<file path="src/rtl/apb_pkg.sv">
// rtl/apb_pkg.sv - shared APB state encoding and default bus widths
package apb_pkg;

    localparam int unsigned APB_ADDR_W = 8;
    localparam int unsigned APB_DATA_W = 32;

    // 2'b11 is unused; the master treats it as a fault and returns to IDLE
    typedef enum logic [1:0] {
        IDLE   = 2'b00,
        SETUP  = 2'b01,
        ACCESS = 2'b10
    } apb_state_t;

endpackage

</file>
<file path="src/rtl/apb_master_if.sv">
// rtl/apb_master_if.sv - APB bus signal bundle with master and slave views
interface apb_master_if #(
    parameter int unsigned ADDR_W = apb_pkg::APB_ADDR_W,
    parameter int unsigned DATA_W = apb_pkg::APB_DATA_W
);

    logic              psel;
    logic              penable;
    logic              pwrite;
    logic [ADDR_W-1:0] paddr;
    logic [DATA_W-1:0] pwdata;
    logic [DATA_W-1:0] prdata;
    logic              pready;
    logic              pslverr;

    modport master (
        output psel, penable, pwrite, paddr, pwdata,
        input  prdata, pready, pslverr
    );

    modport slave (
        input  psel, penable, pwrite, paddr, pwdata,
        output prdata, pready, pslverr
    );

endinterface

</file>
<file path="src/rtl/apb_wait_timer.sv">
// rtl/apb_wait_timer.sv - ACCESS wait-state counter that flags a stalled slave
module apb_wait_timer #(
    parameter int unsigned TIMEOUT_CYCLES = 16
) (
    input  logic pclk,
    input  logic preset,
    input  logic clear,
    input  logic tick,
    output logic expire
);

    localparam int unsigned CNT_W = $clog2(TIMEOUT_CYCLES + 1);
    localparam logic [CNT_W-1:0] CNT_MAX  = CNT_W'(TIMEOUT_CYCLES);
    localparam logic [CNT_W-1:0] CNT_LAST = CNT_W'(TIMEOUT_CYCLES - 1);

    logic [CNT_W-1:0] count_q;

    // count ACCESS cycles in which the slave held pready low
    always_ff @(posedge pclk) begin
        if (preset) begin
            count_q <= '0;
        end else if (clear) begin
            count_q <= '0;
        end else if (tick && (count_q != CNT_MAX)) begin
            count_q <= count_q + 1'b1;
        end
    end

    // the wait cycle that brings the count to TIMEOUT_CYCLES ends the transfer
    assign expire = tick && (count_q == CNT_LAST);

endmodule

</file>
<file path="src/rtl/apb_master.sv">
// rtl/apb_master.sv - single-outstanding APB requester (optional timeout: APB_MASTER_TIMEOUT_EN)
module apb_master
    import apb_pkg::*;
#(
    parameter int unsigned ADDR_W         = APB_ADDR_W,
    parameter int unsigned DATA_W         = APB_DATA_W,
    parameter int unsigned TIMEOUT_CYCLES = 16
) (
    input  logic              pclk,
    input  logic              preset,
    input  logic              cmd_valid,
    output logic              cmd_ready,
    input  logic              cmd_write,
    input  logic [ADDR_W-1:0] cmd_addr,
    input  logic [DATA_W-1:0] cmd_wdata,
    output logic              rsp_valid,
    output logic [DATA_W-1:0] rsp_rdata,
    output logic              rsp_err,
    apb_master_if.master      apb
);

    apb_state_t        state_q, state_d;
    logic              psel_q, psel_d;
    logic              penable_q, penable_d;
    logic              pwrite_q, pwrite_d;
    logic [ADDR_W-1:0] paddr_q, paddr_d;
    logic [DATA_W-1:0] pwdata_q, pwdata_d;
    logic              rsp_valid_q, rsp_valid_d;
    logic [DATA_W-1:0] rsp_rdata_q, rsp_rdata_d;
    logic              rsp_err_q, rsp_err_d;
    logic              timeout_hit;

`ifdef APB_MASTER_TIMEOUT_EN
    apb_wait_timer #(
        .TIMEOUT_CYCLES(TIMEOUT_CYCLES)
    ) u_wait_timer (
        .pclk  (pclk),
        .preset(preset),
        .clear (state_q == SETUP),
        .tick  ((state_q == ACCESS) && !apb.pready),
        .expire(timeout_hit)
    );
`else
    logic unused_timeout;
    assign unused_timeout = (TIMEOUT_CYCLES == 0);
    assign timeout_hit    = 1'b0;
`endif

    // next state and next registered outputs; everything holds unless changed
    always_comb begin
        state_d     = state_q;
        psel_d      = psel_q;
        penable_d   = penable_q;
        pwrite_d    = pwrite_q;
        paddr_d     = paddr_q;
        pwdata_d    = pwdata_q;
        rsp_valid_d = 1'b0;
        rsp_rdata_d = rsp_rdata_q;
        rsp_err_d   = rsp_err_q;
        case (state_q)
            IDLE: begin
                if (cmd_valid) begin
                    pwrite_d  = cmd_write;
                    paddr_d   = cmd_addr;
                    pwdata_d  = cmd_write ? cmd_wdata : '0;
                    psel_d    = 1'b1;
                    penable_d = 1'b0;
                    state_d   = SETUP;
                end
            end
            SETUP: begin
                penable_d = 1'b1;
                state_d   = ACCESS;
            end
            ACCESS: begin
                if (apb.pready) begin
                    psel_d      = 1'b0;
                    penable_d   = 1'b0;
                    rsp_valid_d = 1'b1;
                    rsp_err_d   = apb.pslverr;
                    rsp_rdata_d = pwrite_q ? '0 : apb.prdata;
                    state_d     = IDLE;
                end else if (timeout_hit) begin
                    psel_d      = 1'b0;
                    penable_d   = 1'b0;
                    rsp_valid_d = 1'b1;
                    rsp_err_d   = 1'b1;
                    rsp_rdata_d = '0;
                    state_d     = IDLE;
                end
            end
            default: begin
                psel_d    = 1'b0;
                penable_d = 1'b0;
                state_d   = IDLE;
            end
        endcase
    end

    // state and output registers; reset aborts any transfer in flight
    always_ff @(posedge pclk) begin
        if (preset) begin
            state_q     <= IDLE;
            psel_q      <= 1'b0;
            penable_q   <= 1'b0;
            pwrite_q    <= 1'b0;
            paddr_q     <= '0;
            pwdata_q    <= '0;
            rsp_valid_q <= 1'b0;
            rsp_rdata_q <= '0;
            rsp_err_q   <= 1'b0;
        end else begin
            state_q     <= state_d;
            psel_q      <= psel_d;
            penable_q   <= penable_d;
            pwrite_q    <= pwrite_d;
            paddr_q     <= paddr_d;
            pwdata_q    <= pwdata_d;
            rsp_valid_q <= rsp_valid_d;
            rsp_rdata_q <= rsp_rdata_d;
            rsp_err_q   <= rsp_err_d;
        end
    end

    assign cmd_ready   = (state_q == IDLE);
    assign rsp_valid   = rsp_valid_q;
    assign rsp_rdata   = rsp_rdata_q;
    assign rsp_err     = rsp_err_q;
    assign apb.psel    = psel_q;
    assign apb.penable = penable_q;
    assign apb.pwrite  = pwrite_q;
    assign apb.paddr   = paddr_q;
    assign apb.pwdata  = pwdata_q;

endmodule

</file>
<file path="src/flat_wrapper.sv">
// flat-port wrapper written by rule: the top's interface ports become plain ports
module apb_master_flat import apb_pkg::*;
#(
    parameter int unsigned ADDR_W         = APB_ADDR_W,
    parameter int unsigned DATA_W         = APB_DATA_W,
    parameter int unsigned TIMEOUT_CYCLES = 16
)
  (pclk, preset, cmd_valid, cmd_ready, cmd_write, cmd_addr, cmd_wdata, rsp_valid, rsp_rdata, rsp_err, apb_psel, apb_penable, apb_pwrite, apb_paddr, apb_pwdata, apb_prdata, apb_pready, apb_pslverr);
  apb_master_if #(.ADDR_W(ADDR_W), .DATA_W(DATA_W)) apb_i ();
  input  logic pclk;
  input  logic preset;
  input  logic cmd_valid;
  output logic cmd_ready;
  input  logic cmd_write;
  input  logic [ADDR_W-1:0] cmd_addr;
  input  logic [DATA_W-1:0] cmd_wdata;
  output logic rsp_valid;
  output logic [DATA_W-1:0] rsp_rdata;
  output logic rsp_err;
  output wire logic [$bits(apb_i.psel)-1:0] apb_psel;
  output wire logic [$bits(apb_i.penable)-1:0] apb_penable;
  output wire logic [$bits(apb_i.pwrite)-1:0] apb_pwrite;
  output wire logic [$bits(apb_i.paddr)-1:0] apb_paddr;
  output wire logic [$bits(apb_i.pwdata)-1:0] apb_pwdata;
  input wire logic [$bits(apb_i.prdata)-1:0] apb_prdata;
  input wire logic [$bits(apb_i.pready)-1:0] apb_pready;
  input wire logic [$bits(apb_i.pslverr)-1:0] apb_pslverr;
  assign apb_psel = apb_i.psel;
  assign apb_penable = apb_i.penable;
  assign apb_pwrite = apb_i.pwrite;
  assign apb_paddr = apb_i.paddr;
  assign apb_pwdata = apb_i.pwdata;
  assign apb_i.prdata = apb_prdata;
  assign apb_i.pready = apb_pready;
  assign apb_i.pslverr = apb_pslverr;
  apb_master #(.ADDR_W(ADDR_W), .DATA_W(DATA_W), .TIMEOUT_CYCLES(TIMEOUT_CYCLES)) u_core (.pclk(pclk), .preset(preset), .cmd_valid(cmd_valid), .cmd_ready(cmd_ready), .cmd_write(cmd_write), .cmd_addr(cmd_addr), .cmd_wdata(cmd_wdata), .rsp_valid(rsp_valid), .rsp_rdata(rsp_rdata), .rsp_err(rsp_err), .apb(apb_i));
endmodule
</file>
<file path="config.mk">
export PLATFORM = asap7
export DESIGN_NAME = apb_master_flat
export DESIGN_NICKNAME = d
export VERILOG_FILES = /design/src/rtl/apb_pkg.sv /design/src/rtl/apb_master_if.sv /design/src/rtl/apb_wait_timer.sv /design/src/rtl/apb_master.sv /design/src/flat_wrapper.sv
export SDC_FILE = /design/constraint.sdc
export NUM_CORES = 1
export LEC_CHECK = 0
export ABC_CLOCK_PERIOD_IN_PS = 130
export BUFFER_PORTS_ARGS = -buffer_cell BUFx2_ASAP7_75t_R
export CAP_MARGIN = 20
export CORE_ASPECT_RATIO = 1.75
export CORE_MARGIN = 0.5
export CORE_UTILIZATION = 45
export CORNER = BC
export DETAILED_ROUTE_END_ITERATION = 8
export PLACE_DENSITY = 0.89
export REMOVE_ABC_BUFFERS = 1
export SLEW_MARGIN = 20
export SYNTH_ARGS = -nofsm -noshare
export SYNTH_HDL_FRONTEND = slang
export SYNTH_HIERARCHICAL = 1
export SYNTH_MINIMUM_KEEP_SIZE = 0
export SYNTH_SLANG_ARGS = --single-unit
</file>
<file path="constraint.sdc">
# times in ps, capacitances in fF
create_clock -name pclk -period 130 [get_ports pclk]
set_input_delay 0 -clock pclk [delete_from_list [all_inputs] [get_ports pclk]]
set_output_delay 0 -clock pclk [all_outputs]
set_load 5 [all_outputs]
</file>
# After elaboration in Yosys (flattened, before gate mapping)
# Index checks and enable logic that the tools add are counted.
[classes]
n_bitwise = 2
mux = 13
n_addsub = 0
mul = 0
n_div = 0
reduce_logical = 6
magnitude_cmp = 0
n_eq_ne = 4
shift = 0
[op_table]
columns = ["operator", "count"]
rows = [
  ["$mux 32", 3],
  ["$pmux 1 s3", 2],
  ["$pmux 2 s3", 1],
  ["$reduce_and 2->1", 3],
  ["$mux 1", 5],
  ["$mux 2", 2],
  ["$ne 2x2->1 const B", 2],
  ["$reduce_and 3->1", 1],
  ["$eq 2x1->1 const B", 1],
  ["$eq 2x2->1 const B", 1],
  ["$logic_not 2->1", 1],
  ["$not 1->1", 2],
  ["$reduce_or 2->1", 1],
]
[totals]
register_bits = 79
output_inout_bits = 78
n_memories = 0
rom_bits = 0
latchBits = 0
inputBits = 78
elab_cells = 34
ram_bits = 0

# Logic depth before layout (Yosys ltp)
# Gate-level depths: netlist of run 1.
[depth]
word_depth = 3
mapped_depth = 5

# Worst setup path after synthesis of run 1
# No wires, ideal clock.
[synth_timing]
kind = "reg-to-reg"
startpoint = "reg u_core.state_q[0]"
endpoint = "reg u_core.rsp_rdata_q[25], in the netlist u_core/rsp_rdata[25]"
path_stages_with_launch = 5
t_arrival_ps = 134.5
setup_time_ps = 15.0
setup_slack_ps = -19.6
period_less_slack_ps = 149.6
cell_sequence = "DFFHQNx1 > AND2x4 > BUFx3 > AND5x1 > AO21x2"
[synth_between]
elab_chain_len = 2
[synth_rtl]
columns = ["element", "line", "rtl"]
rows = [
  ["start, declared", "apb_master.sv:22", "apb_state_t state_q, state_d;"],
  ["start signal, assigned", "apb_master.sv:113", "state_q <= state_d;"],
  ["$eq 2x2->1", "apb_master.sv:60", "case (state_q)"],
  ["$reduce_and 2->1 (no line)", "--", ""],
  ["end signal, assigned", "apb_master.sv:120", "rsp_rdata_q <= rsp_rdata_d;"],
  ["end, declared", "apb_master.sv:29", "logic [DATA_W-1:0] rsp_rdata_q, rsp_rdata_d;"],
]
# No other way between the ends.
# A chain may end at the register's enable or synchronous reset.

# Worst setup path after layout of run 1
[layout_timing]
startpoint = "reg u_core.state_q[1]"
endpoint = "reg u_core.pwdata_q[26], in the netlist u_core/apb.pwdata[26]"
[layout_between]
elab_chain_len = 2
[layout_rtl]
columns = ["element", "line", "rtl"]
rows = [
  ["$logic_not 2->1", "apb_master.sv:60", ""],
  ["$reduce_and 2->1 (no line)", "--", ""],
  ["end signal, assigned", "apb_master.sv:118", "pwdata_q <= pwdata_d;"],
  ["end, declared", "apb_master.sv:27", "logic [DATA_W-1:0] pwdata_q, pwdata_d;"],
]
# No other way between the ends.

==> results of run 1 <==
-- cell families (layout without fill, tap and decap cells) --
logic type | count (synthesis) | in the layout | share of synthesized area, %
simple gates | 149 | 154 | 27.76
buf+inv | 115 | 455 | 12.94
flops | 78 | 78 | 43.97
compound gates | 77 | 77 | 15.33
-- through the flow --
step	cells	util (%)
finish	868	73.67
global route	868	73.67
CTS	837	70.93
detailed placement	658	57.33
global placement	658	57.33
floorplan	383	-
-- layer usage --
layer | global-route usage (%) | routed length, µm
M6 | 0 | 0
M4 | 4.530 | 161
M2 | 22.90 | 437
M7 | 0 | 0
M3 | 29.87 | 840
M5 | 4.177 | 64
-- what timing repair did --
action	CTS	global route
endpoints found under the setup margin	79	79
gates resized for setup	37	13
hold endpoints to repair	76	26
setup buffers	14	0
gates cloned	9	2
pin swaps	2	4
hold buffers	141	30
-- worst reg2reg max path, stage delays in order (launching register included) --
cell and delay (ps):
DFFHQNx1 41, BUFx6f 17, BUFx6f 13, AND3x4 22, BUFx12f 17, AND3x1 25
OA21x2 16
-- cell usage after synthesis --
cell and instances:
AND2x2 34, AND2x4 1, AND3x1 33, AND3x4 1, AND4x1 1, AND5x1 32, AO21x1 6, AO21x2 28
AOI21x1 1, BUFx2 23, BUFx3 7, BUFx6f 6, DFFHQNx1 78, INVx1 77, INVx3 1, INVx4 1
NAND2x1 2, NAND3x2 1, NOR2x1 34, OA211x2 9, OA21x2 32, OAI21x1 1, OR2x2 9, OR3x1 1
-- final cells by class --
type | instances | share of cell area [%]
Clock inverter | 3 | 0.2628
Timing Repair Buffer | 361 | 34.34
Tap cell | 104 | 3.644
Sequential cell | 78 | 27.35
Inverter | 79 | 4.257
Multi-Input combinational cell | 231 | 28.54
Clock buffer | 12 | 1.612
-- power breakdown --
part	internal [µW]	switching [µW]
registers	951	15.8
logic	294	263
clock network	257	313
total	1500	592
-- cell usage in the layout (no fill, tap or decap), types with 2 or more instances in the layout --
master    Yosys  routed
BUFx3         7      13
BUFx4         0       9
INVx1        77      76
NOR2x1       34      34
BUFx4f        0       2
AND5x2        0       3
OA211x2       9       9
INVx3         1       4
AND2x2       34      32
OR2x2         9       9
AND2x4        1       7
AND3x1       33      33
BUFx12f       0       3
OA21x2       32      32
AO21x2       28      28
BUFx2        23     325
AO21x1        6       6
DFFHQNx1     78      77
BUFx6f        6      20
AND5x1       32      29
-- state kept, by name, summed over array words and instances, names as in the netlist --
name	flops
u_core/apb.pwrite	1
u_core/apb.psel	1
u_core/state_q	2
u_core/apb.paddr	8
u_core/apb.pwdata	32
u_core/rsp_rdata	32
u_core/rsp_err	1
u_core/rsp_valid	1
-- path summary, 6_finish.rpt --
path | start | slack [ps] | endpoint | cells past startpoint
hold reg to reg | u_core/rsp_rdata[1] | 51 | u_core/rsp_rdata[1] | 2
setup reg to reg | u_core/state_q[1] | -29 | u_core/apb.pwdata[26] | 6
setup / recovery | u_core/state_q[1] | -29 | u_core/apb.pwdata[26] | 6
hold / removal | cmd_wdata[4] | 2 | u_core/apb.pwdata[4] | 5
==> key figures, run 1 <==
Status
  – Run status: finished with violations
  – Failing checks: negative setup slack

Clock tree
  – Root buffer cell: BUFx4
  – Later-pin clock latency in the skew report: 46 ps
  – CTS tree: done
  – CTS Sinks: 78
  – Clock Tree Buf Depth: 2
  – TritonCTS Buffers: 9
  – H-tree Lvls: 3
  – CTS clk-pin slew, worst paths: 18 ps

Die
  – Die area: 138.2 µm²
  – Rows: 52
  – Core area: 113.0 µm²
  – Die Span Y: 15.18 µm
  – # IOs: 156
  – Die Wd: 9.104 µm
  – Initial Util: 45.79%

Worst hold path
  – Hold Path Class: input port to flop

Drt
  – Post-detailed-route wirelength per cell: 1.732 µm
  – Pre-Repair DR Iteration Count: 4
  – Vias: 5184
  – Antenna viol nets, final: 0
  – DR iter-0 viols: 74
  – DRC viols: 0
  – Vias per cell: 5.972
  – Routed WL: 1503 µm

Timing
  – Tightest Pin Transition: 113.1 ps
  – Setup TNS: -1822 ps
  – Final setup fails: 78
  – Fmax: 6270 MHz
  – Final hold slack: 1.512 ps
  – RSZ-0062 raised after global routing: true
  – Clock Skews: 2.423 ps
  – Slew headroom: 64.66%
  – Final Hold Viols: 0
  – Final Cycle Share: 122.7%
  – Final Max Slew Viols: 0
  – Fin crit period: 159.5 ps
  – PnR worst setup slack: -29.48 ps

Placed design
  – PortBufs: 155
  – Detailed Place HPWL: 790.9 µm
  – Placed Area: 64.76 µm²
  – Placer Congestion: 0.5391
  – Setup Slack @ Placement: -36.78 ps

Layout
  – Layout cell share with drive strength beyond 1: 65.97%
  – ANT cells: 0
  – Finished Cell Area: 83.22 µm²
  – Layout area overhead: 60.88%
  – Multi-input logic area: 23.75 µm²
  – Area occupied by registers: 22.76 µm²
  – Fill cells: 457
  – Final #Nets: 838

Critical path
  – Crit path buffers/inverters: 3
  – Crit path max-delay family: buffers and inverters
  – Crit path cell chain: BUFx6f > BUFx6f > AND3x4 > BUFx12f > AND3x1 > OA21x2
  – Crit path required time: 169 ps
  – Crit path DAT: 198 ps
  – Critical Path Sink Type: flop
  – Crit-path slowest cell: DFFHQNx1
  – Worst path max stage delay: 41 ps
  – Crit path launch type: flop
  – CP Class: flop to flop
  – CP most frequent cell: BUFx6f
  – Biggest fanout along the worst timing path: 23

Power and ir drop
  – Lkg Pwr: 0.05663 µW
  – Total power: 2094 µW
  – Peak VDD IR: 7.852 mV
  – Pwr Density: 25160 nW/µm²

Logic synthesis
  – Sequential cell area fraction in the yosys report: 43.97%
  – Ranking of synthesized cells by area: DFFHQNx1 44%, AND5x1 7.2%, INVx1 6.5%
  – Unique masters post-synth: 24
  – Syn Std Cell Area: 51.73 µm²
  – Post-Synthesis Cells: 419
  – Avg Inst Size Synth: 0.1235 µm²
  – Yosys top cell by area: DFFHQNx1
  – Syn. warnings: 33
  – Synthesized flop and latch total: 78
  – Post-synth top area share: 43.97%

Global route
  – GRT Residual Overflow: 0
  – First-pass GRT wire length: 2225 µm
  – GRT Total Usage: 12.84%
  – Vias in the first global route: 5116
  – Largest net degree at the start of global routing: 38

Flow run
  – Max Cap Viol: 0
(Power assumes the default switching activity.)
==> run 2, diff against run 1 <==
--- a/config.mk
+++ b/config.mk
@@ -13,7 +13,7 @@
 export CORE_UTILIZATION = 45
 export CORNER = BC
 export DETAILED_ROUTE_END_ITERATION = 8
-export PLACE_DENSITY = 0.89
+export PLACE_DENSITY_LB_ADDON = 0.12
 export REMOVE_ABC_BUFFERS = 1
 export SLEW_MARGIN = 20
 export SYNTH_ARGS = -nofsm -noshare
==> run 2 against run 1 <==
The flow still finishes with violations (negative setup slack). Die area is the same. Design area grew 7.8%. Fmax up 7.5%. Non-clock buffer count is 20 higher.
==> key figures, run 2 (same netlist as run 1, synthesis figures left out) <==
Status
  – Run status: finished with violations
  – Failing checks: negative setup slack

Power and ir drop
  – P_sw: 632.5 µW (+6.9%)
  – Sw Ratio: 27.20% (-1.1 points)
  – Total power: 2325 µW (+11%)
  – Comb power frac: 25.3% (-1.3 points)
  – Peak VDD IR: 7.642 mV (-2.7%)
  – Pwr Density: 25910 nW/µm² (+3.0%)
  – Clk pwr share: 33.2% (+5.9 points)
  – Flop pwr share: 41.5% (-4.7 points)
  – Int Power: 1693 µW (+13%)
  – Lkg Pwr: 0.05816 µW (+2.7%)

Die
  – Rows: 52 (unchanged)
  – Die Span Y: 15.18 µm (unchanged)
  – Die Wd: 9.104 µm (unchanged)
  – Core area: 113.0 µm² (unchanged)
  – Die area: 138.2 µm² (unchanged)
  – # IOs: 156 (unchanged)
  – Initial Util: 45.79% (unchanged)

Drt
  – DR iter-0 viols: 45 (-39%)
  – Vias per cell: 5.851 (-2.0%)
  – Routed WL: 1416 µm (-5.8%)
  – Vias: 5166 (-0.35%)
  – DRC viols: 0 (unchanged)
  – Antenna viol nets, final: 0 (unchanged)
  – Post-detailed-route wirelength per cell: 1.604 µm (-7.4%)
  – Pre-Repair DR Iteration Count: 4 (unchanged)

Placed design
  – PortBufs: 155 (unchanged)
  – Detailed Place HPWL: 810.2 µm (+2.4%)
  – Placer Congestion: 0.5354 (-0.69%)
  – Post-Place Cells: 670 (+1.8%)

Timing
  – Final Cycle Share: 114.1% (-8.6 points)
  – Fmax: 6742 MHz (+7.5%)
  – RSZ-0062 raised after global routing: true
  – Fin crit period: 148.3 ps (-11.17 ps)
  – Slew headroom: 72.28% (+7.6 points)
  – Clock Skews: 3.205 ps (+0.7826 ps)
  – PnR worst setup slack: -18.32 ps (+11.17 ps)
  – Final setup fails: 77 (-1.3%)
  – Tightest Pin Transition: 88.72 ps (-24.37 ps)
  – Final Hold Viols: 0 (unchanged)
  – Setup TNS: -1132 ps (+689.7 ps)
  – Final Max Slew Viols: 0 (unchanged)

Critical path
  – Crit path launch type: flop
  – Critical Path Sink Type: flop
  – Crit-path slowest cell: DFFHQNx1
  – Crit path max-delay family: simple AND/OR/NAND/NOR gates
  – RR Endpoint: u_core/apb.pwdata[25]
  – Crit path cell chain: BUFx3 > AND3x4 > BUFx6f > AND3x1 > OA21x2
  – CP startpoint: u_core/state_q[0]
  – Cells on worst reg2reg path: 5 (-1)
  – Crit path buffers/inverters: 2 (-1)
  – Crit path required time: 171 ps (+2 ps)
  – Biggest fanout along the worst timing path: 11 (-52%)
  – CP Class: flop to flop
  – Crit path DAT: 189 ps (-9 ps)
  – Setup slack, reg-to-reg: -18 ps (+11 ps)
  – Worst path max stage delay: 41 ps (about the same)
  – Reg2reg start: u_core/state_q[0]

Layout
  – Final #Nets: 853 (+1.8%)
  – Most frequent cells in the layout: 337 x BUFx2, 78 x DFFHQNx1, 76 x INVx1
  – Non-Filler Instances: 883 (+1.7%)
  – Most common cell after layout, fill and taps aside: BUFx2
  – Layout cell share with drive strength beyond 1: 70.09% (+4.1 points)
  – ANT cells: 0 (unchanged)
  – Fill cells: 490 (+7.2%)
  – Layout area overhead: 73.48%

Global route
  – GRT Residual Overflow: 0 (unchanged)
  – GRT Total Usage: 12.07% (-0.77 points)
  – First-pass GRT wire length: 2131 µm (-4.2%)
  – Vias in the first global route: 4995 (-2.4%)
  – Largest net degree at the start of global routing: 43 (+13%)

Clock tree
  – CTS clk-pin slew, worst paths: 18 ps (about the same)
  – Clock Tree Buf Depth: 2 (unchanged)
  – TritonCTS Buffers: 9 (unchanged)
  – Later-pin clock latency in the skew report: 47 ps (about the same)
  – CTS tree: done
  – H-tree Lvls: 3 (unchanged)
  – CTS Sinks: 78 (unchanged)
  – Root buffer cell: BUFx4

Flow run
  – Max Cap Viol: 0 (unchanged)

Worst hold path
  – Min-Delay Endpoint: u_core/state_q[1]
  – Hold depth: 4 (-1)
  – Hold Path Class: input port to flop
  – Hold Startpoint: preset
run 2: cell types whose count changed in the layout (fill, tap and decap cells not counted), moves of 4 or more:
cell    change
AND5x2     +28
AND5x1     -28
AND2x4      -4
BUFx2      +12
BUFx6f     +10
run 2: per-stage QoR:
stage               setup slack (ps)  hold slack, ps  area (µm²)  utilization, %
global route                  -22.89         -0.4328       89.74           79.44
floorplan                     -74.85          -5.266       48.57               -
finish                        -18.32          0.1428       89.74           79.44
detailed placement            -20.22           24.72       66.46           58.83
CTS                           -16.49          -12.89       84.68           74.96
global placement              -19.13           24.03       66.46           58.83
run 2: worst reg2reg max path: cells and delay by family, from the launching register on:
family / cells / stage delay, ps
AOI/OAI and AO/OA: 1 / 16
and+or+nand+nor: 2 / 47
DFF: 1 / 41
buffers and inverters: 2 / 39
run 2: cell type report:
cell class | count | area (µm²) | share of cell area, %
Multi-Input combinational cell | 226 | 27.89 | 31.08
Inverter | 79 | 3.587 | 3.997
Sequential cell | 78 | 22.74 | 25.35
Timing Repair Buffer | 381 | 30.22 | 33.68
Tap cell | 104 | 3.033 | 3.379
Clock inverter | 2 | 0.2041 | 0.2275
Clock buffer | 13 | 2.056 | 2.291
run 2: repair_timing:
item,CTS,global route
hold buffers,140,44
pin swaps,23,19
endpoints found under the setup margin,78,79
gates cloned,6,1
resized for setup,52,15
endpoints found under the hold margin,76,36
setup buffers,6,1
run 2: worst max path at each step:
stage                                        to  slack [ps]  cells past startpoint
after floorplan            u_core/rsp_rdata[10]         -75                      3
after global placement    u_core/apb.pwdata[25]         -19                      5
after detailed placement  u_core/apb.pwdata[25]         -20                      5
after CTS                 u_core/apb.pwdata[24]         -16                      5
after global routing      u_core/apb.pwdata[25]         -23                      5
final                     u_core/apb.pwdata[25]         -18                      5
run 2: power by group through the flow:
stage / combinational, µW / clock (µW) / sequential, µW
2_1_floorplan: 208 / 0 / 1010
3_3_place_gp: 398 / 0 / 998
3_5_place_dp: 399 / 0 / 999
4_1_cts: 543 / 773 / 965
5_1_grt: 609 / 799 / 965
6_report: 589 / 772 / 964
run 2: metal layers:
metal | vias to the layer above | track usage, % | wire length [µm]
M7 | - | 0 | 0
M6 | 0 | 0 | 0
M5 | 0 | 3.786 | 53
M4 | 77 | 3.103 | 129
M3 | 347 | 27.16 | 748
M2 | 2667 | 23.96 | 484
M1 | 2075 | - | -
==> run 3, diff against run 2 <==
--- a/config.mk
+++ b/config.mk
@@ -8,7 +8,7 @@
 export ABC_CLOCK_PERIOD_IN_PS = 130
 export BUFFER_PORTS_ARGS = -buffer_cell BUFx2_ASAP7_75t_R
 export CAP_MARGIN = 20
-export CORE_ASPECT_RATIO = 1.75
+export CORE_ASPECT_RATIO = 1.2
 export CORE_MARGIN = 0.5
 export CORE_UTILIZATION = 45
 export CORNER = BC
==> run 3 against run 2 <==
The flow still finishes with violations (negative setup slack). Utilization shrank 2.9 points. Fmax shrank 1.5%. Worst hold slack gained 0.067 ps. Critical path depth grew 1. Die area shrank 0.54%. Register-to-register slack lost 2 ps.
==> key figures, run 3 (same netlist as run 1, synthesis figures left out) <==
Status
  – Run status: finished with violations
  – Failing checks: negative setup slack

Layout
  – Most common cell after layout, fill and taps aside: BUFx2
  – Most frequent cells in the layout: 333 x BUFx2, 78 x DFFHQNx1, 76 x INVx1
  – Fill cells: 532 (+8.6%)
  – Layout area overhead: 67.02%
  – ANT cells: 0 (unchanged)
  – Layout cell share with drive strength beyond 1: 68.08% (-2.0 points)
  – Final #Nets: 850 (-0.35%)
  – Area occupied by registers: 22.74 µm² (unchanged)
  – Multi-input logic area: 25.33 µm² (-9.2%)

Clock tree
  – TritonCTS Buffers: 9 (unchanged)
  – CTS tree: done
  – Later-pin clock latency in the skew report: 46 ps (about the same)
  – Clock Tree Buf Depth: 2 (unchanged)
  – Root buffer cell: BUFx4
  – H-tree Lvls: 3 (unchanged)
  – CTS Sinks: 78 (unchanged)
  – CTS clk-pin slew, worst paths: 19 ps (about the same)

Die
  – Core area: 112.8 µm² (-0.10%)
  – Die Wd: 10.79 µm (+18%)
  – Rows: 43 (-17%)
  – Die area: 137.5 µm² (-0.54%)
  – Die Span Y: 12.74 µm (-16%)
  – # IOs: 156 (unchanged)
  – Initial Util: 45.84% (+0.047 points)

Critical path
  – Crit path launch type: flop
  – RR Endpoint: u_core/apb.paddr[4]
  – Reg2reg start: u_core/state_q[1]
  – CP most frequent cell: BUFx6f
  – CP Class: flop to flop
  – Crit path cell chain: BUFx3 > BUFx6f > NAND3x2 > BUFx6f > OR2x2 > OA211x2
  – Crit path buffers/inverters: 3 (+1)
  – Crit path DAT: 191 ps (+2 ps)
  – Critical Path Sink Type: flop
  – Setup slack, reg-to-reg: -21 ps (-2 ps)
  – Crit path max-delay family: buffers and inverters
  – Worst path max stage delay: 40 ps (about the same)
  – Crit path required time: 170 ps (about the same)
  – Crit-path slowest cell: DFFHQNx1
  – Biggest fanout along the worst timing path: 11 (unchanged)
  – Cells on worst reg2reg path: 6 (+1)

Worst hold path
  – Hold Startpoint: cmd_wdata[17]
  – Hold Path Class: input port to flop
  – Hold depth: 5 (+1)
  – Min-Delay Endpoint: u_core/apb.pwdata[17]

Timing
  – Final setup fails: 77 (unchanged)
  – Final Hold Viols: 0 (unchanged)
  – Final Cycle Share: 115.8% (+1.7 points)
  – Tightest Pin Transition: 74.86 ps (-13.86 ps)
  – PnR worst setup slack: -20.53 ps (-2.214 ps)
  – RSZ-0062 raised after global routing: true
  – Final Max Slew Viols: 0 (unchanged)
  – Clock Skews: 2.360 ps (-0.8450 ps)
  – Final hold slack: 0.2101 ps (+0.06730 ps)
  – Slew headroom: 76.61% (+4.3 points)
  – Fin crit period: 150.5 ps (+2.214 ps)
  – Fmax: 6643 MHz (-1.5%)

Drt
  – Vias per cell: 5.936 (+1.5%)
  – Vias: 5123 (-0.83%)
  – Post-detailed-route wirelength per cell: 1.543 µm (-3.8%)
  – DRC viols: 0 (unchanged)
  – Pre-Repair DR Iteration Count: 4 (unchanged)
  – DR iter-0 viols: 136 (+200%)
  – Routed WL: 1332 µm (-5.9%)
  – Antenna viol nets, final: 0 (unchanged)

Placed design
  – PortBufs: 155 (unchanged)
  – Placer Congestion: 0.5261 (-1.7%)
  – Detailed Place HPWL: 773.3 µm (-4.6%)

Power and ir drop
  – Lkg Pwr: 0.05690 µW (-2.2%)
  – Total power: 2155 µW (-7.3%)
  – Peak VDD IR: 14.61 mV (+91%)
  – Pwr Density: 24950 nW/µm² (-3.7%)

Flow run
  – Max Cap Viol: 0 (unchanged)

Global route
  – Vias in the first global route: 4891 (-2.1%)
  – GRT Total Usage: 11.61% (-0.47 points)
  – Largest net degree at the start of global routing: 36 (-16%)
  – First-pass GRT wire length: 2076 µm (-2.6%)
  – GRT Residual Overflow: 0 (unchanged)
==> run 3: changes by cell type in the layout (fill, tap and decap cells not counted), sizes merged <==
| cell | previous run | this run |
|---|---|---|
| BUF | 394 | 392 |
==> run 3: layout make-up <==
class | count | area share (%)
clock inverters | 2 | 0.1687
multi-input cells | 226 | 29.31
well taps | 86 | 2.902
inverters | 79 | 4.101
repair buffers | 378 | 35.37
flip-flops and latches | 78 | 26.32
clock buffers | 14 | 1.822
==> run 3: worst register-to-register path: stages (launching register included) <==
cell      delay [ps]
DFFHQNx1          40
BUFx3             18
BUFx6f            13
NAND3x2           16
BUFx6f            21
OR2x2             18
OA211x2           19
==> run 3: how the worst max path moves through the flow <==
| stage | from | cells after the start | end |
|---|---|---|---|
| 2_1_floorplan | u_core/state_q[1] | 3 | u_core/rsp_rdata[10] |
| 3_3_place_gp | u_core/state_q[0] | 5 | u_core/apb.pwdata[7] |
| 3_5_place_dp | u_core/state_q[0] | 5 | u_core/apb.pwdata[9] |
| 4_1_cts | u_core/state_q[1] | 6 | u_core/apb.paddr[1] |
| 5_1_grt | u_core/state_q[1] | 6 | u_core/apb.paddr[4] |
| 6_report | u_core/state_q[1] | 6 | u_core/apb.paddr[4] |
==> run 3: stage by stage <==
stage / utilization [%] / setup TNS, ps / area, µm² / worst slack [ps] / instances
6_report: 76.56 / -1194 / 86.40 / -20.53 / 863
5_1_grt: 76.56 / -1463 / 86.40 / -24.66 / 863
4_1_cts: 73.73 / -1103 / 83.21 / -18.33 / 821
3_5_place_dp: 58.53 / -1191 / 66.05 / -19.68 / 654
3_3_place_gp: 58.53 / -1132 / 66.05 / -18.39 / 654
2_1_floorplan: - / -4028 / 48.57 / -74.85 / 383
==> run 3: timing repair <==
item | in CTS | in global routing
gates cloned | 3 | 1
hold buffers | 138 | 41
setup buffers | 10 | 0
pin swaps | 11 | 5
hold endpoints to repair | 77 | 37
endpoints found under the setup margin | 78 | 78
gates resized for setup | 43 | 4
==> run 3: layer usage <==
layer  track usage [%]  wire length, µm
M2               25.50              490
M3               24.06              660
M4               3.710              138
M5               3.112               43
M6                   0                0
M7                   0                0
==> run 3: power by group <==
group / switching [µW] / leakage [µW] / internal [µW] / total (µW)
clock: 320 / 0.00132 / 290 / 610
sequential: 14.6 / 0.0128 / 950 / 965
combinational: 269 / 0.0428 / 312 / 581
